### config.mk
export PLATFORM = asap7
export DESIGN_NAME = bcd_digit_counter
export DESIGN_NICKNAME = d
export VERILOG_FILES = /design/src/rtl/bcd_digit_counter.sv
export SDC_FILE = /design/constraint.sdc
export NUM_CORES = 1
export LEC_CHECK = 0
export BUFFER_PORTS_ARGS = -buffer_cell BUFx2_ASAP7_75t_R
export CORE_UTILIZATION = 25
export CORNER = TC
export DETAILED_ROUTE_END_ITERATION = 10
export HOLD_SLACK_MARGIN = 15.0
export SLEW_MARGIN = 0
export SYNTH_ARGS = -nofsm -noshare
export SYNTH_HDL_FRONTEND = slang
export SYNTH_SLANG_ARGS = --single-unit
### constraint.sdc
# times in ps, capacitances in fF
create_clock -name clk -period 320 [get_ports clk]
set_clock_uncertainty 20 [all_clocks]
set_input_delay 48 -clock clk [delete_from_list [all_inputs] [get_ports clk]]
set_output_delay 48 -clock clk [all_outputs]
set_load 5 [all_outputs]
### src/rtl/bcd_digit_counter.sv
// Two-digit BCD up/down event counter with a tick prescaler and a
// start/stop/pause control FSM. Feeds the seven-segment decoders directly,
// so both digits are always held in the range 0-9.
module bcd_digit_counter #(
    parameter int unsigned TICK_DIV = 50_000_000
) (
    input  logic       clk,
    input  logic       rst_n,
    input  logic       start,
    input  logic       stop,
    input  logic       clear,
    input  logic       up_dn,
    input  logic       load,
    input  logic [7:0] load_val,
    output logic [3:0] digit_hi,
    output logic [3:0] digit_lo,
    output logic       running,
    output logic       wrap,
    output logic       load_err
);

    localparam int unsigned PW = (TICK_DIV > 1) ? $clog2(TICK_DIV) : 1;
    localparam logic [PW-1:0] PRESC_LAST = PW'(TICK_DIV - 1);

    localparam logic [1:0] ST_IDLE   = 2'd0;
    localparam logic [1:0] ST_RUN    = 2'd1;
    localparam logic [1:0] ST_PAUSED = 2'd2;

    logic [1:0]    state, state_nxt;
    logic [PW-1:0] presc, presc_nxt;
    logic [3:0]    hi_nxt, lo_nxt;
    logic          wrap_nxt, err_nxt;
    logic          load_ok;
    logic [3:0]    step_hi, step_lo;
    logic          step_wrap;

    assign load_ok = load && (load_val[7:4] <= 4'd9) && (load_val[3:0] <= 4'd9);

    // Value the digits would take on a count step in the current direction
    always_comb begin
        step_hi   = digit_hi;
        step_lo   = digit_lo;
        step_wrap = 1'b0;
        if (up_dn) begin
            if (digit_lo == 4'd9) begin
                step_lo = '0;
                if (digit_hi == 4'd9) begin
                    step_hi   = '0;
                    step_wrap = 1'b1;
                end else begin
                    step_hi = digit_hi + 4'd1;
                end
            end else begin
                step_lo = digit_lo + 4'd1;
            end
        end else begin
            if (digit_lo == 4'd0) begin
                step_lo = 4'd9;
                if (digit_hi == 4'd0) begin
                    step_hi   = 4'd9;
                    step_wrap = 1'b1;
                end else begin
                    step_hi = digit_hi - 4'd1;
                end
            end else begin
                step_lo = digit_lo - 4'd1;
            end
        end
    end

    // Next-state decode; priority clear > accepted load > stop > start.
    // A rejected load only raises load_err and falls through to stop/start/step.
    always_comb begin
        state_nxt = state;
        presc_nxt = presc;
        hi_nxt    = digit_hi;
        lo_nxt    = digit_lo;
        wrap_nxt  = 1'b0;
        err_nxt   = 1'b0;
        if (clear) begin
            state_nxt = ST_IDLE;
            presc_nxt = '0;
            hi_nxt    = '0;
            lo_nxt    = '0;
        end else if (load_ok) begin
            presc_nxt = '0;
            hi_nxt    = load_val[7:4];
            lo_nxt    = load_val[3:0];
        end else begin
            err_nxt = load;
            if (stop) begin
                if (state == ST_RUN) begin
                    state_nxt = ST_PAUSED;
                end
            end else if (start && (state != ST_RUN)) begin
                // Resuming from PAUSED keeps the partial prescaler count
                state_nxt = ST_RUN;
                if (state == ST_IDLE) begin
                    presc_nxt = '0;
                end
            end else if (state == ST_RUN) begin
                if (presc == PRESC_LAST) begin
                    presc_nxt = '0;
                    hi_nxt    = step_hi;
                    lo_nxt    = step_lo;
                    wrap_nxt  = step_wrap;
                end else begin
                    presc_nxt = presc + 1'b1;
                end
            end else if (state == ST_IDLE) begin
                presc_nxt = '0;
            end
        end
    end

    // State, count and output registers with synchronous active-low reset
    always_ff @(posedge clk) begin
        if (!rst_n) begin
            state    <= ST_IDLE;
            presc    <= '0;
            digit_hi <= '0;
            digit_lo <= '0;
            running  <= 1'b0;
            wrap     <= 1'b0;
            load_err <= 1'b0;
        end else begin
            state    <= state_nxt;
            presc    <= presc_nxt;
            digit_hi <= hi_nxt;
            digit_lo <= lo_nxt;
            running  <= (state_nxt == ST_RUN);
            wrap     <= wrap_nxt;
            load_err <= err_nxt;
        end
    end

endmodule

==> flow_summary.json, run 1 <==
{
  "yosysSeqAreaShare_pct": 32.34,
  "critical_path_class": "flip-flop to flip-flop",
  "area.growth.synth_to_final_pct": 28.48,
  "timing.rr.start": "presc[5]",
  "power_uw": 280.2,
  "post-place-cells": 430,
  "fin_worst_hold_slack_ps": 17.34,
  "ant_nets": 0,
  "timing.final.ws_setup_ps": -11.06,
  "floorplan.initialDensity_pct": 25.61,
  "grt_start_max_net_pins": 15,
  "grt_pass1_wl_um": 1204,
  "firstDrtPassIters": 3,
  "netlist_area_um2": 35.17,
  "dieWidth_um": 13.86,
  "first_iter_violations": 52,
  "via_count_of_the_first_global_routing_pass": 2717,
  "post_route_minimum_period_ps": 331.1,
  "antennaDiodeCount": 0,
  "hold_path.startpoint": "stop",
  "ys_warn_count": 1,
  "postSynthRegisterBits": 39,
  "worst_endpoint_data_arrival_time_ps": 358,
  "synthDistinctLibCells": 28,
  "clk_latency_ps": 57,
  "totalNegativeSetupSlack_ps": -32.89,
  "gr-total-overflow": 0,
  "final_net_count": 387,
  "route.m4.wl_um": 58,
  "failing_checks": "setup timing",
  "finalNonFillerCells": 459,
  "m3_wire_length_um": 355,
  "syn-mean-instance-area_um2": 0.1230,
  "worstMarginPinSlew_ps": 90.89,
  "drt-vias-per-instance": 6.288,
  "static-leakage-power_nw": 46.85,
  "grt_setup_unrepaired": "true",
  "wirelength_m2_um": 309,
  "fin_crit_sh_pct": 103.5,
  "power_density_nw_per_um2": 6202,
  "numClockSinks": 39,
  "fmax_mhz": 3021,
  "clock_tree.htree_level_count": 2,
  "clk_transition_reported_paths_ps": 26,
  "clk_path_buf_depth": 2,
  "dpl.hpwl_um": 558,
  "die_area_um2": 192.1,
  "worst_slew_margin_pct": 71.60,
  "cts_root_buf": "BUFx4_ASAP7_75t_R",
  "tritoncts": "built",
  "placementRows": 43,
  "vdd.ir_drop.worst_uv": 1538,
  "remaining_drc_errors": 0,
  "status": "complete, but fails checks",
  "netlist_instances": 286,
  "critPathCaptureType": "flip-flop",
  "finalSetupViolations": 6,
  "number_of_cts_inserted_buffers": 5,
  "io-pin-count": 26,
  "vias": 2886,
  "totalWireLength_um": 736,
  "top_layer": "M5",
  "die_y_um": 13.86,
  "critical_path_required_ps": 347,
  "drv_cap": 0,
  "slew_limit_fails": 0,
  "final_hold_viol_count": 0,
  "worstHoldPathType": "input pin to flip-flop",
  "floorplan.core_area_um2": 137.3,
  "post_drt_wl_per_cell_um": 1.603,
  "cp-start-kind": "flip-flop",
  "place.gp.congestion": 0.5331,
  "synth.net_count": 301,
  "io_buffer_count": 25,
  "crit_path_start": "presc[5]",
  "global_route_total_usage_across_every_layer_pct": 4.642,
  "crit_fanout": 4,
  "layout-drive-gt1-share_pct": 45.04
}
==> logic make-up (layout without fill, tap and decap cells) <==
group                  Yosys count  count (layout)  synth area share (%)
flip-flops                      39              39                 32.34
AND/OR/NAND/NOR                126             126                 32.88
AO/OA/AOI/OAI                   74              74                 23.76
XOR/XNOR                        12              12                 5.473
buffers and inverters           35             122                 5.556
==> final cells by class <==
cell class	count	area, µm²
Fill cell	651	92.12
Timing Repair Buffer	92	7.669
Sequential cell	39	11.37
Clock buffer	6	0.6269
Tap cell	86	2.508
Clock inverter	2	0.1895
Inverter	22	0.9769
Multi-Input combinational cell	212	21.84
==> power by group <==
part | switching, mW | leakage (nW) | internal [mW] | total, mW
Combinational | 0.0223 | 37.3 | 0.0213 | 0.0436
Sequential | 0.00174 | 8.55 | 0.145 | 0.147
Clock | 0.0523 | 0.964 | 0.0376 | 0.0899
==> sequential cells by signal (all words and copies together), names as in the netlist <==
name / count
digit_hi: 4
digit_lo: 4
load_err: 1
presc: 26
running: 1
state: 2
wrap: 1
==> routing by layer <==
metal	vias up	track usage, %
M1	1197	-
M2	1545	10.79
M3	126	9.313
M4	18	1.498
M5	0	0.9418
M6	0	0
M7	-	0
==> worst max-delay path: stages (launching register included) <==
cell	delay (ps)
DFFHQNx1_ASAP7_75t_R	57
OR4x1_ASAP7_75t_R	43
OR5x1_ASAP7_75t_R	47
OR5x1_ASAP7_75t_R	60
BUFx3_ASAP7_75t_R	28
XNOR2x2_ASAP7_75t_R	28
AO21x1_ASAP7_75t_R	18
AND2x2_ASAP7_75t_R	19
==> repair_timing <==
action / 4_1_cts / 5_1_grt
endpoints found under the hold margin: 7 / 0
endpoints found under the setup margin: 12 / 18
pin swaps: 14 / 10
resized for setup: 0 / 1
setup buffers: 6 / 6
hold buffers: 9 / 0
==> metrics by stage <==
| step | instance area (µm²) | worst slack (ps) | utilization [%] |
|---|---|---|---|
| 6_report | 45.18 | -11.06 | 32.91 |
| 5_1_grt | 45.18 | -19.86 | 32.91 |
| 4_1_cts | 44.59 | -16.36 | 32.47 |
| 3_5_place_dp | 42.59 | -21.28 | 31.02 |
| 3_3_place_gp | 42.59 | -19.15 | 31.02 |
| 2_1_floorplan | 35.17 | -25.41 | - |
==> worst paths after layout <==
kind | endpoint | slack [ps] | cells after the start
setup / recovery | digit_lo[0] | -11 | 7
hold / removal | state[0] | 17 | 4
setup reg to reg | digit_lo[0] | -11 | 7
hold reg to reg | presc[25] | 47 | 2
==> synthesized netlist by cell type, drive strengths merged <==
cell | instances | share of area, %
OAI21 | 8 | 2.7
NOR2 | 10 | 2.5
NOR3 | 1 | 0.46
AND4 | 6 | 1.7
OR5 | 4 | 1.3
AND3 | 24 | 6.0
XOR2 | 8 | 3.6
NAND3 | 1 | 0.46
AO21 | 20 | 5.0
OA21 | 16 | 4.6
OA22 | 2 | 0.83
AOI211 | 3 | 1.5
OR4 | 13 | 3.8
DFFHQN | 39 | 32
BUF | 13 | 2.8
OA211 | 8 | 2.7
NAND2 | 17 | 4.2
AND2 | 19 | 4.7
AOI221 | 2 | 1.2
AO221 | 3 | 1.2
INV | 22 | 2.7
AOI21 | 6 | 2.0
OR2 | 10 | 2.5
OR3 | 21 | 5.2
AO32 | 3 | 1.0
XNOR2 | 4 | 1.8
AO22 | 3 | 1.1
==> cells in the final DEF (no fill, tap or decap), types with 2 or more instances in the layout <==
| cell | count |
|---|---|
| BUFx3_ASAP7_75t_R | 56 |
| DFFHQNx1_ASAP7_75t_R | 39 |
| BUFx2_ASAP7_75t_R | 34 |
| AND3x1_ASAP7_75t_R | 24 |
| INVx1_ASAP7_75t_R | 21 |
| OR3x1_ASAP7_75t_R | 21 |
| AO21x1_ASAP7_75t_R | 20 |
| AND2x2_ASAP7_75t_R | 19 |
| NAND2x1_ASAP7_75t_R | 17 |
| OA21x2_ASAP7_75t_R | 16 |
| OR4x1_ASAP7_75t_R | 13 |
| OR2x2_ASAP7_75t_R | 10 |
| NOR2x1_ASAP7_75t_R | 10 |
| OAI21x1_ASAP7_75t_R | 8 |
| OA211x2_ASAP7_75t_R | 8 |
| XOR2x2_ASAP7_75t_R | 8 |
| AND4x1_ASAP7_75t_R | 6 |
| AOI21x1_ASAP7_75t_R | 6 |
| BUFx4_ASAP7_75t_R | 5 |
| OR5x1_ASAP7_75t_R | 4 |
| XNOR2x2_ASAP7_75t_R | 4 |
| AO221x1_ASAP7_75t_R | 3 |
| AO22x1_ASAP7_75t_R | 3 |
| AO32x1_ASAP7_75t_R | 3 |
| AOI211x1_ASAP7_75t_R | 3 |
| AOI221x1_ASAP7_75t_R | 2 |
| OA22x2_ASAP7_75t_R | 2 |
| BUFx6f_ASAP7_75t_R | 2 |
No activity file was read; power rests on OpenSTA's default activity.
==> run 2: changes to the inputs <==
--- a/config.mk
+++ b/config.mk
@@ -5,12 +5,13 @@
 export SDC_FILE = /design/constraint.sdc
 export NUM_CORES = 1
 export LEC_CHECK = 0
+export ABC_AREA = 1
 export BUFFER_PORTS_ARGS = -buffer_cell BUFx2_ASAP7_75t_R
 export CORE_UTILIZATION = 25
 export CORNER = TC
 export DETAILED_ROUTE_END_ITERATION = 10
 export HOLD_SLACK_MARGIN = 15.0
-export SLEW_MARGIN = 0
+export SLEW_MARGIN = 5
 export SYNTH_ARGS = -nofsm -noshare
 export SYNTH_HDL_FRONTEND = slang
 export SYNTH_SLANG_ARGS = --single-unit
==> flow_summary.json, run 2 <==
{
  "final_net_count": 450,
  "gr-total-overflow": 0,
  "placementRows": 48,
  "number_of_cts_inserted_buffers": 5,
  "ant_nets": 0,
  "netlist_instances": 373,
  "synth_top_area_share_pct": 26.47,
  "global_route_total_usage_across_every_layer_pct": 4.739,
  "io-pin-count": 26,
  "final_core_utilization_pct": 29.99,
  "netlist_area_um2": 42.97,
  "synthDistinctLibCells": 38,
  "slew_limit_fails": 0,
  "post_drt_wl_per_cell_um": 1.571,
  "crit_fanout": 7,
  "postSynthRegisterBits": 39,
  "power_density_nw_per_um2": 5555,
  "place.gp.congestion": 0.5186,
  "critPathCaptureType": "flip-flop",
  "io_buffer_count": 25,
  "totalNegativeSetupSlack_ps": 0,
  "worst_slew_margin_pct": 78.73,
  "drt-vias-per-instance": 6.009,
  "reg_top3": "presc x26, digit_hi x4, digit_lo x4",
  "yosysSeqAreaShare_pct": 26.47,
  "dieWidth_um": 15.11,
  "numClockSinks": 39,
  "grt_setup_unrepaired": "false",
  "area.growth.synth_to_final_pct": 18.22,
  "fmax_mhz": 3334,
  "synth.top_cells.by_area": "DFFHQNx1_ASAP7_75t_R (26%), NOR2x1_ASAP7_75t_R (11%), NAND2x1_ASAP7_75t_R (9.4%), AO21x1_ASAP7_75t_R (4.7%), INVx1_ASAP7_75t_R (4.6%)",
  "grt_start_max_net_pins": 13,
  "clk_transition_reported_paths_ps": 23,
  "worst_endpoint_data_arrival_time_ps": 325,
  "vdd.ir_drop.worst_uv": 1824,
  "die_area_um2": 228.3,
  "syn-mean-instance-area_um2": 0.1152,
  "die_y_um": 15.11,
  "m3_wire_length_um": 414,
  "fin_crit_sh_pct": 93.74,
  "ys_async_sr_fraction_pct": 0,
  "synth.net_count": 388,
  "max_flop_register": "presc",
  "drv_cap": 0,
  "static-leakage-power_nw": 45.09,
  "tritoncts": "built",
  "grt_pass1_wl_um": 1423,
  "cp-start-kind": "flip-flop",
  "cts_post_setup_buffers_inserted": 0,
  "remaining_drc_errors": 0,
  "post_route_minimum_period_ps": 300.0,
  "vias": 3197,
  "route.m4.wl_um": 56,
  "clock_tree.htree_level_count": 2,
  "status": "finished, final reports clean",
  "layout-drive-gt1-share_pct": 32.34,
  "ys_warn_count": 1,
  "worstMarginPinSlew_ps": 68.06,
  "totalWireLength_um": 836,
  "layout.cells.most_common": "NOR2x1_ASAP7_75t_R",
  "mostFrequentLayoutCells": "NOR2x1_ASAP7_75t_R (53), NAND2x1_ASAP7_75t_R (46), INVx1_ASAP7_75t_R (45)",
  "wirelength_m2_um": 351,
  "cts_root_buf": "BUFx4_ASAP7_75t_R",
  "largest_reg_flops": 26,
  "ys_top_cells_by_count": "NOR2x1_ASAP7_75t_R (53), NAND2x1_ASAP7_75t_R (46), INVx1_ASAP7_75t_R (45)",
  "first_iter_violations": 34,
  "critical_path_required_ps": 345,
  "firstDrtPassIters": 3,
  "critical_path_class": "flip-flop to flip-flop",
  "clk_path_buf_depth": 2,
  "clk_latency_ps": 57,
  "antennaDiodeCount": 0,
  "synth_top_flop_cell": "DFFHQNx1_ASAP7_75t_R",
  "floorplan.initialDensity_pct": 25.37,
  "floorplan.core_area_um2": 169.4,
  "finalSetupViolations": 0,
  "top_layer": "M5",
  "via_count_of_the_first_global_routing_pass": 3187,
  "yosys.cell_count.top_type": "NOR2x1_ASAP7_75t_R",
  "dpl.hpwl_um": 676,
  "synth.largest_area_cell": "DFFHQNx1_ASAP7_75t_R",
  "worstHoldPathType": "input pin to flip-flop",
  "final_hold_viol_count": 0
}
-- run 2: changes by cell type after synthesis, moves of 8 or more --
cell / previous run / this run
NOR2x1_ASAP7_75t_R: 10 / 53
NAND2x1_ASAP7_75t_R: 17 / 46
INVx1_ASAP7_75t_R: 22 / 45
OR4x1_ASAP7_75t_R: 13 / 0
OR3x1_ASAP7_75t_R: 21 / 9
AOI21x1_ASAP7_75t_R: 6 / 16
INVx2_ASAP7_75t_R: 0 / 9
NAND3x1_ASAP7_75t_R: 1 / 10
BUFx2_ASAP7_75t_R: 12 / 4
-- run 2: metrics by stage --
stage / setup WS, ps / hold slack (ps) / instance area [µm²] / total power [mW] / instances
after floorplan: 26.81 / 35.02 / 42.97 / 0.1856 / 373
after global placement: 22.73 / 42.32 / 49.18 / 0.1949 / 513
after detailed placement: 18.00 / 43.37 / 49.18 / 0.1953 / 513
after CTS: 20.62 / 16.70 / 50.80 / 0.2847 / 532
after global routing: 6.063 / 17.71 / 50.80 / 0.2909 / 532
final: 20.04 / 19.10 / 50.80 / 0.2822 / 532
-- run 2: path summary, 6_finish.rpt --
path	from	to	slack, ps	cells after the start
worst max register to register	digit_lo[0]	digit_hi[1]	20	9
worst min register to register	digit_hi[0]	digit_hi[0]	45	1
worst min-delay path	load_val[1]	digit_lo[1]	19	4
worst max-delay path	digit_lo[0]	digit_hi[1]	20	9
-- run 2: worst max-delay path: stages, from the launching register on --
cell and delay, ps:
DFFHQNx1_ASAP7_75t_R 79, NAND2x1_ASAP7_75t_R 30, NOR2x1_ASAP7_75t_R 20, NAND2x1_ASAP7_75t_R 21
NOR2x1_ASAP7_75t_R 18, NOR3x1_ASAP7_75t_R 20, INVx1_ASAP7_75t_R 14, OAI21x1_ASAP7_75t_R 21
NOR2x1_ASAP7_75t_R 30, NOR2x2_ASAP7_75t_R 13
-- run 2: per-layer routing --
layer	vias up	global-route usage (%)
M7	-	0
M6	0	0
M5	0	1.154
M4	13	1.559
M3	115	9.709
M2	1737	10.47
M1	1332	-
-- run 2: power breakdown --
group / leakage [nW] / total, mW / internal [mW] / switching, mW
logic: 35.6 / 0.0447 / 0.0182 / 0.0265
clock network: 0.938 / 0.0911 / 0.0427 / 0.0484
registers: 8.55 / 0.146 / 0.145 / 0.00144
total: 45.1 / 0.282 / 0.206 / 0.0763
-- run 2: timing repair --
action                                 4_1_cts  5_1_grt
resized for setup                            0        0
endpoints found under the hold margin        7        0
hold buffers                                11        0
-- run 2: area by class of cell --
| cell class | instances | area (µm²) |
|---|---|---|
| fill | 750 | 118.6 |
| inverter | 55 | 2.566 |
| multi-input combinational | 270 | 28.11 |
| sequential | 39 | 11.37 |
| clock buffer | 8 | 0.8165 |
| tap | 96 | 2.799 |
| timing repair buffer | 64 | 5.132 |
-- run 2: cell families (layout without fill, tap and decap cells) --
group	after synthesis	after routing	share of synthesized area [%]
AO/OA/AOI/OAI	85	85	22.19
XOR/XNOR	7	7	2.613
AND/OR/NAND/NOR	178	178	40.62
buffers and inverters	64	127	8.110
flip-flops	39	39	26.47
==> run 3: changes to the inputs <==
--- a/config.mk
+++ b/config.mk
@@ -7,11 +7,12 @@
 export LEC_CHECK = 0
 export ABC_AREA = 1
 export BUFFER_PORTS_ARGS = -buffer_cell BUFx2_ASAP7_75t_R
+export CORE_ASPECT_RATIO = 1.25
 export CORE_UTILIZATION = 25
 export CORNER = TC
 export DETAILED_ROUTE_END_ITERATION = 10
 export HOLD_SLACK_MARGIN = 15.0
-export SLEW_MARGIN = 5
+export REMOVE_ABC_BUFFERS = 1
 export SYNTH_ARGS = -nofsm -noshare
 export SYNTH_HDL_FRONTEND = slang
 export SYNTH_SLANG_ARGS = --single-unit
==> flow_summary.json, run 3 (synthesis gave the netlist of run 2 again) <==
{
  "remaining_drc_errors": 0,
  "largest_reg_flops": 26,
  "drv_cap": 0,
  "finalSetupViolations": 0,
  "critical_path_required_ps": 346,
  "die_area_um2": 228.6,
  "floorplan.initialDensity_pct": 25.74,
  "status": "finished, final reports clean",
  "reg_top3": "presc x26, digit_hi x4, digit_lo x4",
  "clock_tree.htree_level_count": 2,
  "post_drt_wl_per_cell_um": 1.605,
  "cts_repair_resize_count": 0,
  "final_hold_viol_count": 0,
  "post_route_minimum_period_ps": 307.8,
  "antennaDiodeCount": 0,
  "first_iter_violations": 58,
  "die_y_um": 16.66,
  "dieWidth_um": 13.73,
  "vdd.ir_drop.worst_uv": 1549,
  "dpl.hpwl_um": 691.4,
  "global_route_total_usage_across_every_layer_pct": 4.848,
  "via_count_of_the_first_global_routing_pass": 3126,
  "grt_start_max_net_pins": 13,
  "fin_worst_hold_slack_ps": 21.35,
  "power_density_nw_per_um2": 5395,
  "final_net_count": 448,
  "n_fill_cell": 768,
  "clk_path_buf_depth": 2,
  "layout-drive-gt1-share_pct": 31.87,
  "multi_input_area_um2": 28.11,
  "clk_transition_reported_paths_ps": 25,
  "instance_count_along_the_most_critical_hold_path": 4,
  "area.growth.synth_to_final_pct": 18.09,
  "cp-start-kind": "flip-flop",
  "vias": 3143,
  "floorplan.core_area_um2": 166.9,
  "firstDrtPassIters": 4,
  "drt-vias-per-instance": 5.831,
  "fmax_mhz": 3249,
  "number_of_cts_inserted_buffers": 5,
  "layout.cells.most_common": "NOR2x1_ASAP7_75t_R",
  "critical_path_class": "flip-flop to flip-flop",
  "place.gp.congestion": 0.5553,
  "tritoncts": "built",
  "crit_fanout": 7,
  "clk_latency_ps": 58,
  "grt_setup_unrepaired": "false",
  "static-leakage-power_nw": 44.41,
  "mostFrequentLayoutCells": "NOR2x1_ASAP7_75t_R (53), NAND2x1_ASAP7_75t_R (46), INVx1_ASAP7_75t_R (45)",
  "totalWireLength_um": 865,
  "worst_slew_margin_pct": 79.37,
  "cts_root_buf": "BUFx4_ASAP7_75t_R",
  "storage_element_area_um2": 11.37,
  "ant_nets": 0,
  "max_flop_register": "presc",
  "numClockSinks": 39,
  "io_buffer_count": 25,
  "placementRows": 53,
  "grt_pass1_wl_um": 1436,
  "critPathCaptureType": "flip-flop",
  "fin_crit_sh_pct": 96.19,
  "worstMarginPinSlew_ps": 66.01,
  "io-pin-count": 26,
  "worst_endpoint_data_arrival_time_ps": 334,
  "rr_worst_depth": 10,
  "slew_limit_fails": 0,
  "worstHoldPathType": "input pin to flip-flop",
  "gr-total-overflow": 0,
  "totalNegativeSetupSlack_ps": 0
}
[run 3: changes by cell type in the layout (fill, tap and decap cells not counted)]
cell | before | now
BUFx2_ASAP7_75t_R | 37 | 38
BUFx3_ASAP7_75t_R | 27 | 24
INVx3_ASAP7_75t_R | 1 | 2
BUFx4f_ASAP7_75t_R | 2 | 0
[run 3: cell type report]
class / count / share of cell area, %
Timing Repair Buffer: 62 / 9.741
Multi-Input combinational cell: 270 / 55.40
Tap cell: 106 / 6.092
Clock inverter: 1 / 0.1437
Clock buffer: 6 / 1.149
Inverter: 55 / 5.057
Sequential cell: 39 / 22.41
[run 3: power breakdown]
part / internal [mW] / switching, mW
Combinational: 0.0183 / 0.0265
Clock: 0.0327 / 0.0500
Sequential: 0.145 / 0.00136
[run 3: per-layer routing]
layer  vias to the layer above  GRT usage, %  wire length (µm)
M7                           -             0                 0
M6                           0             0                 0
M5                           0         1.320                19
M4                          18         1.712                52
M3                         107         10.69               463
M2                        1691         9.656               330
M1                        1327             -                 -
[run 3: what timing repair did]
action | CTS | global route
hold endpoints to repair | 8 | 0
setup buffers | 0 | 3
setup endpoints to repair | 0 | 1
hold buffers | 12 | 0
[run 3: path summary, 6_finish.rpt]
kind / startpoint / slack (ps) / endpoint
max: digit_lo[0] / 12 / digit_hi[0]
max reg2reg: digit_lo[0] / 12 / digit_hi[0]
min: stop / 21 / presc[17]
min reg2reg: digit_hi[0] / 41 / digit_hi[0]
[run 3: worst max-delay path, stage by stage (launching register included)]
cell and delay (ps):
DFFHQNx1_ASAP7_75t_R 79, NAND2x1_ASAP7_75t_R 30, NOR2x1_ASAP7_75t_R 20, NAND2x1_ASAP7_75t_R 21, NOR2x1_ASAP7_75t_R 19, NOR3x1_ASAP7_75t_R 20
INVx1_ASAP7_75t_R 14, OAI21x1_ASAP7_75t_R 21, OAI21x1_ASAP7_75t_R 16, BUFx2_ASAP7_75t_R 23, AOI21x1_ASAP7_75t_R 11
[run 3: per-stage QoR]
step,utilization (%),instance area (µm²),std cells,power [mW],setup slack (ps)
after floorplan,-,42.05,364,0.1831,16.32
after global placement,29.32,48.95,517,0.1947,19.53
after detailed placement,29.32,48.95,517,0.1949,16.10
after CTS,30.24,50.48,536,0.2752,11.20
after global routing,30.40,50.74,539,0.2824,0.09875
final,30.40,50.74,539,0.2737,12.18
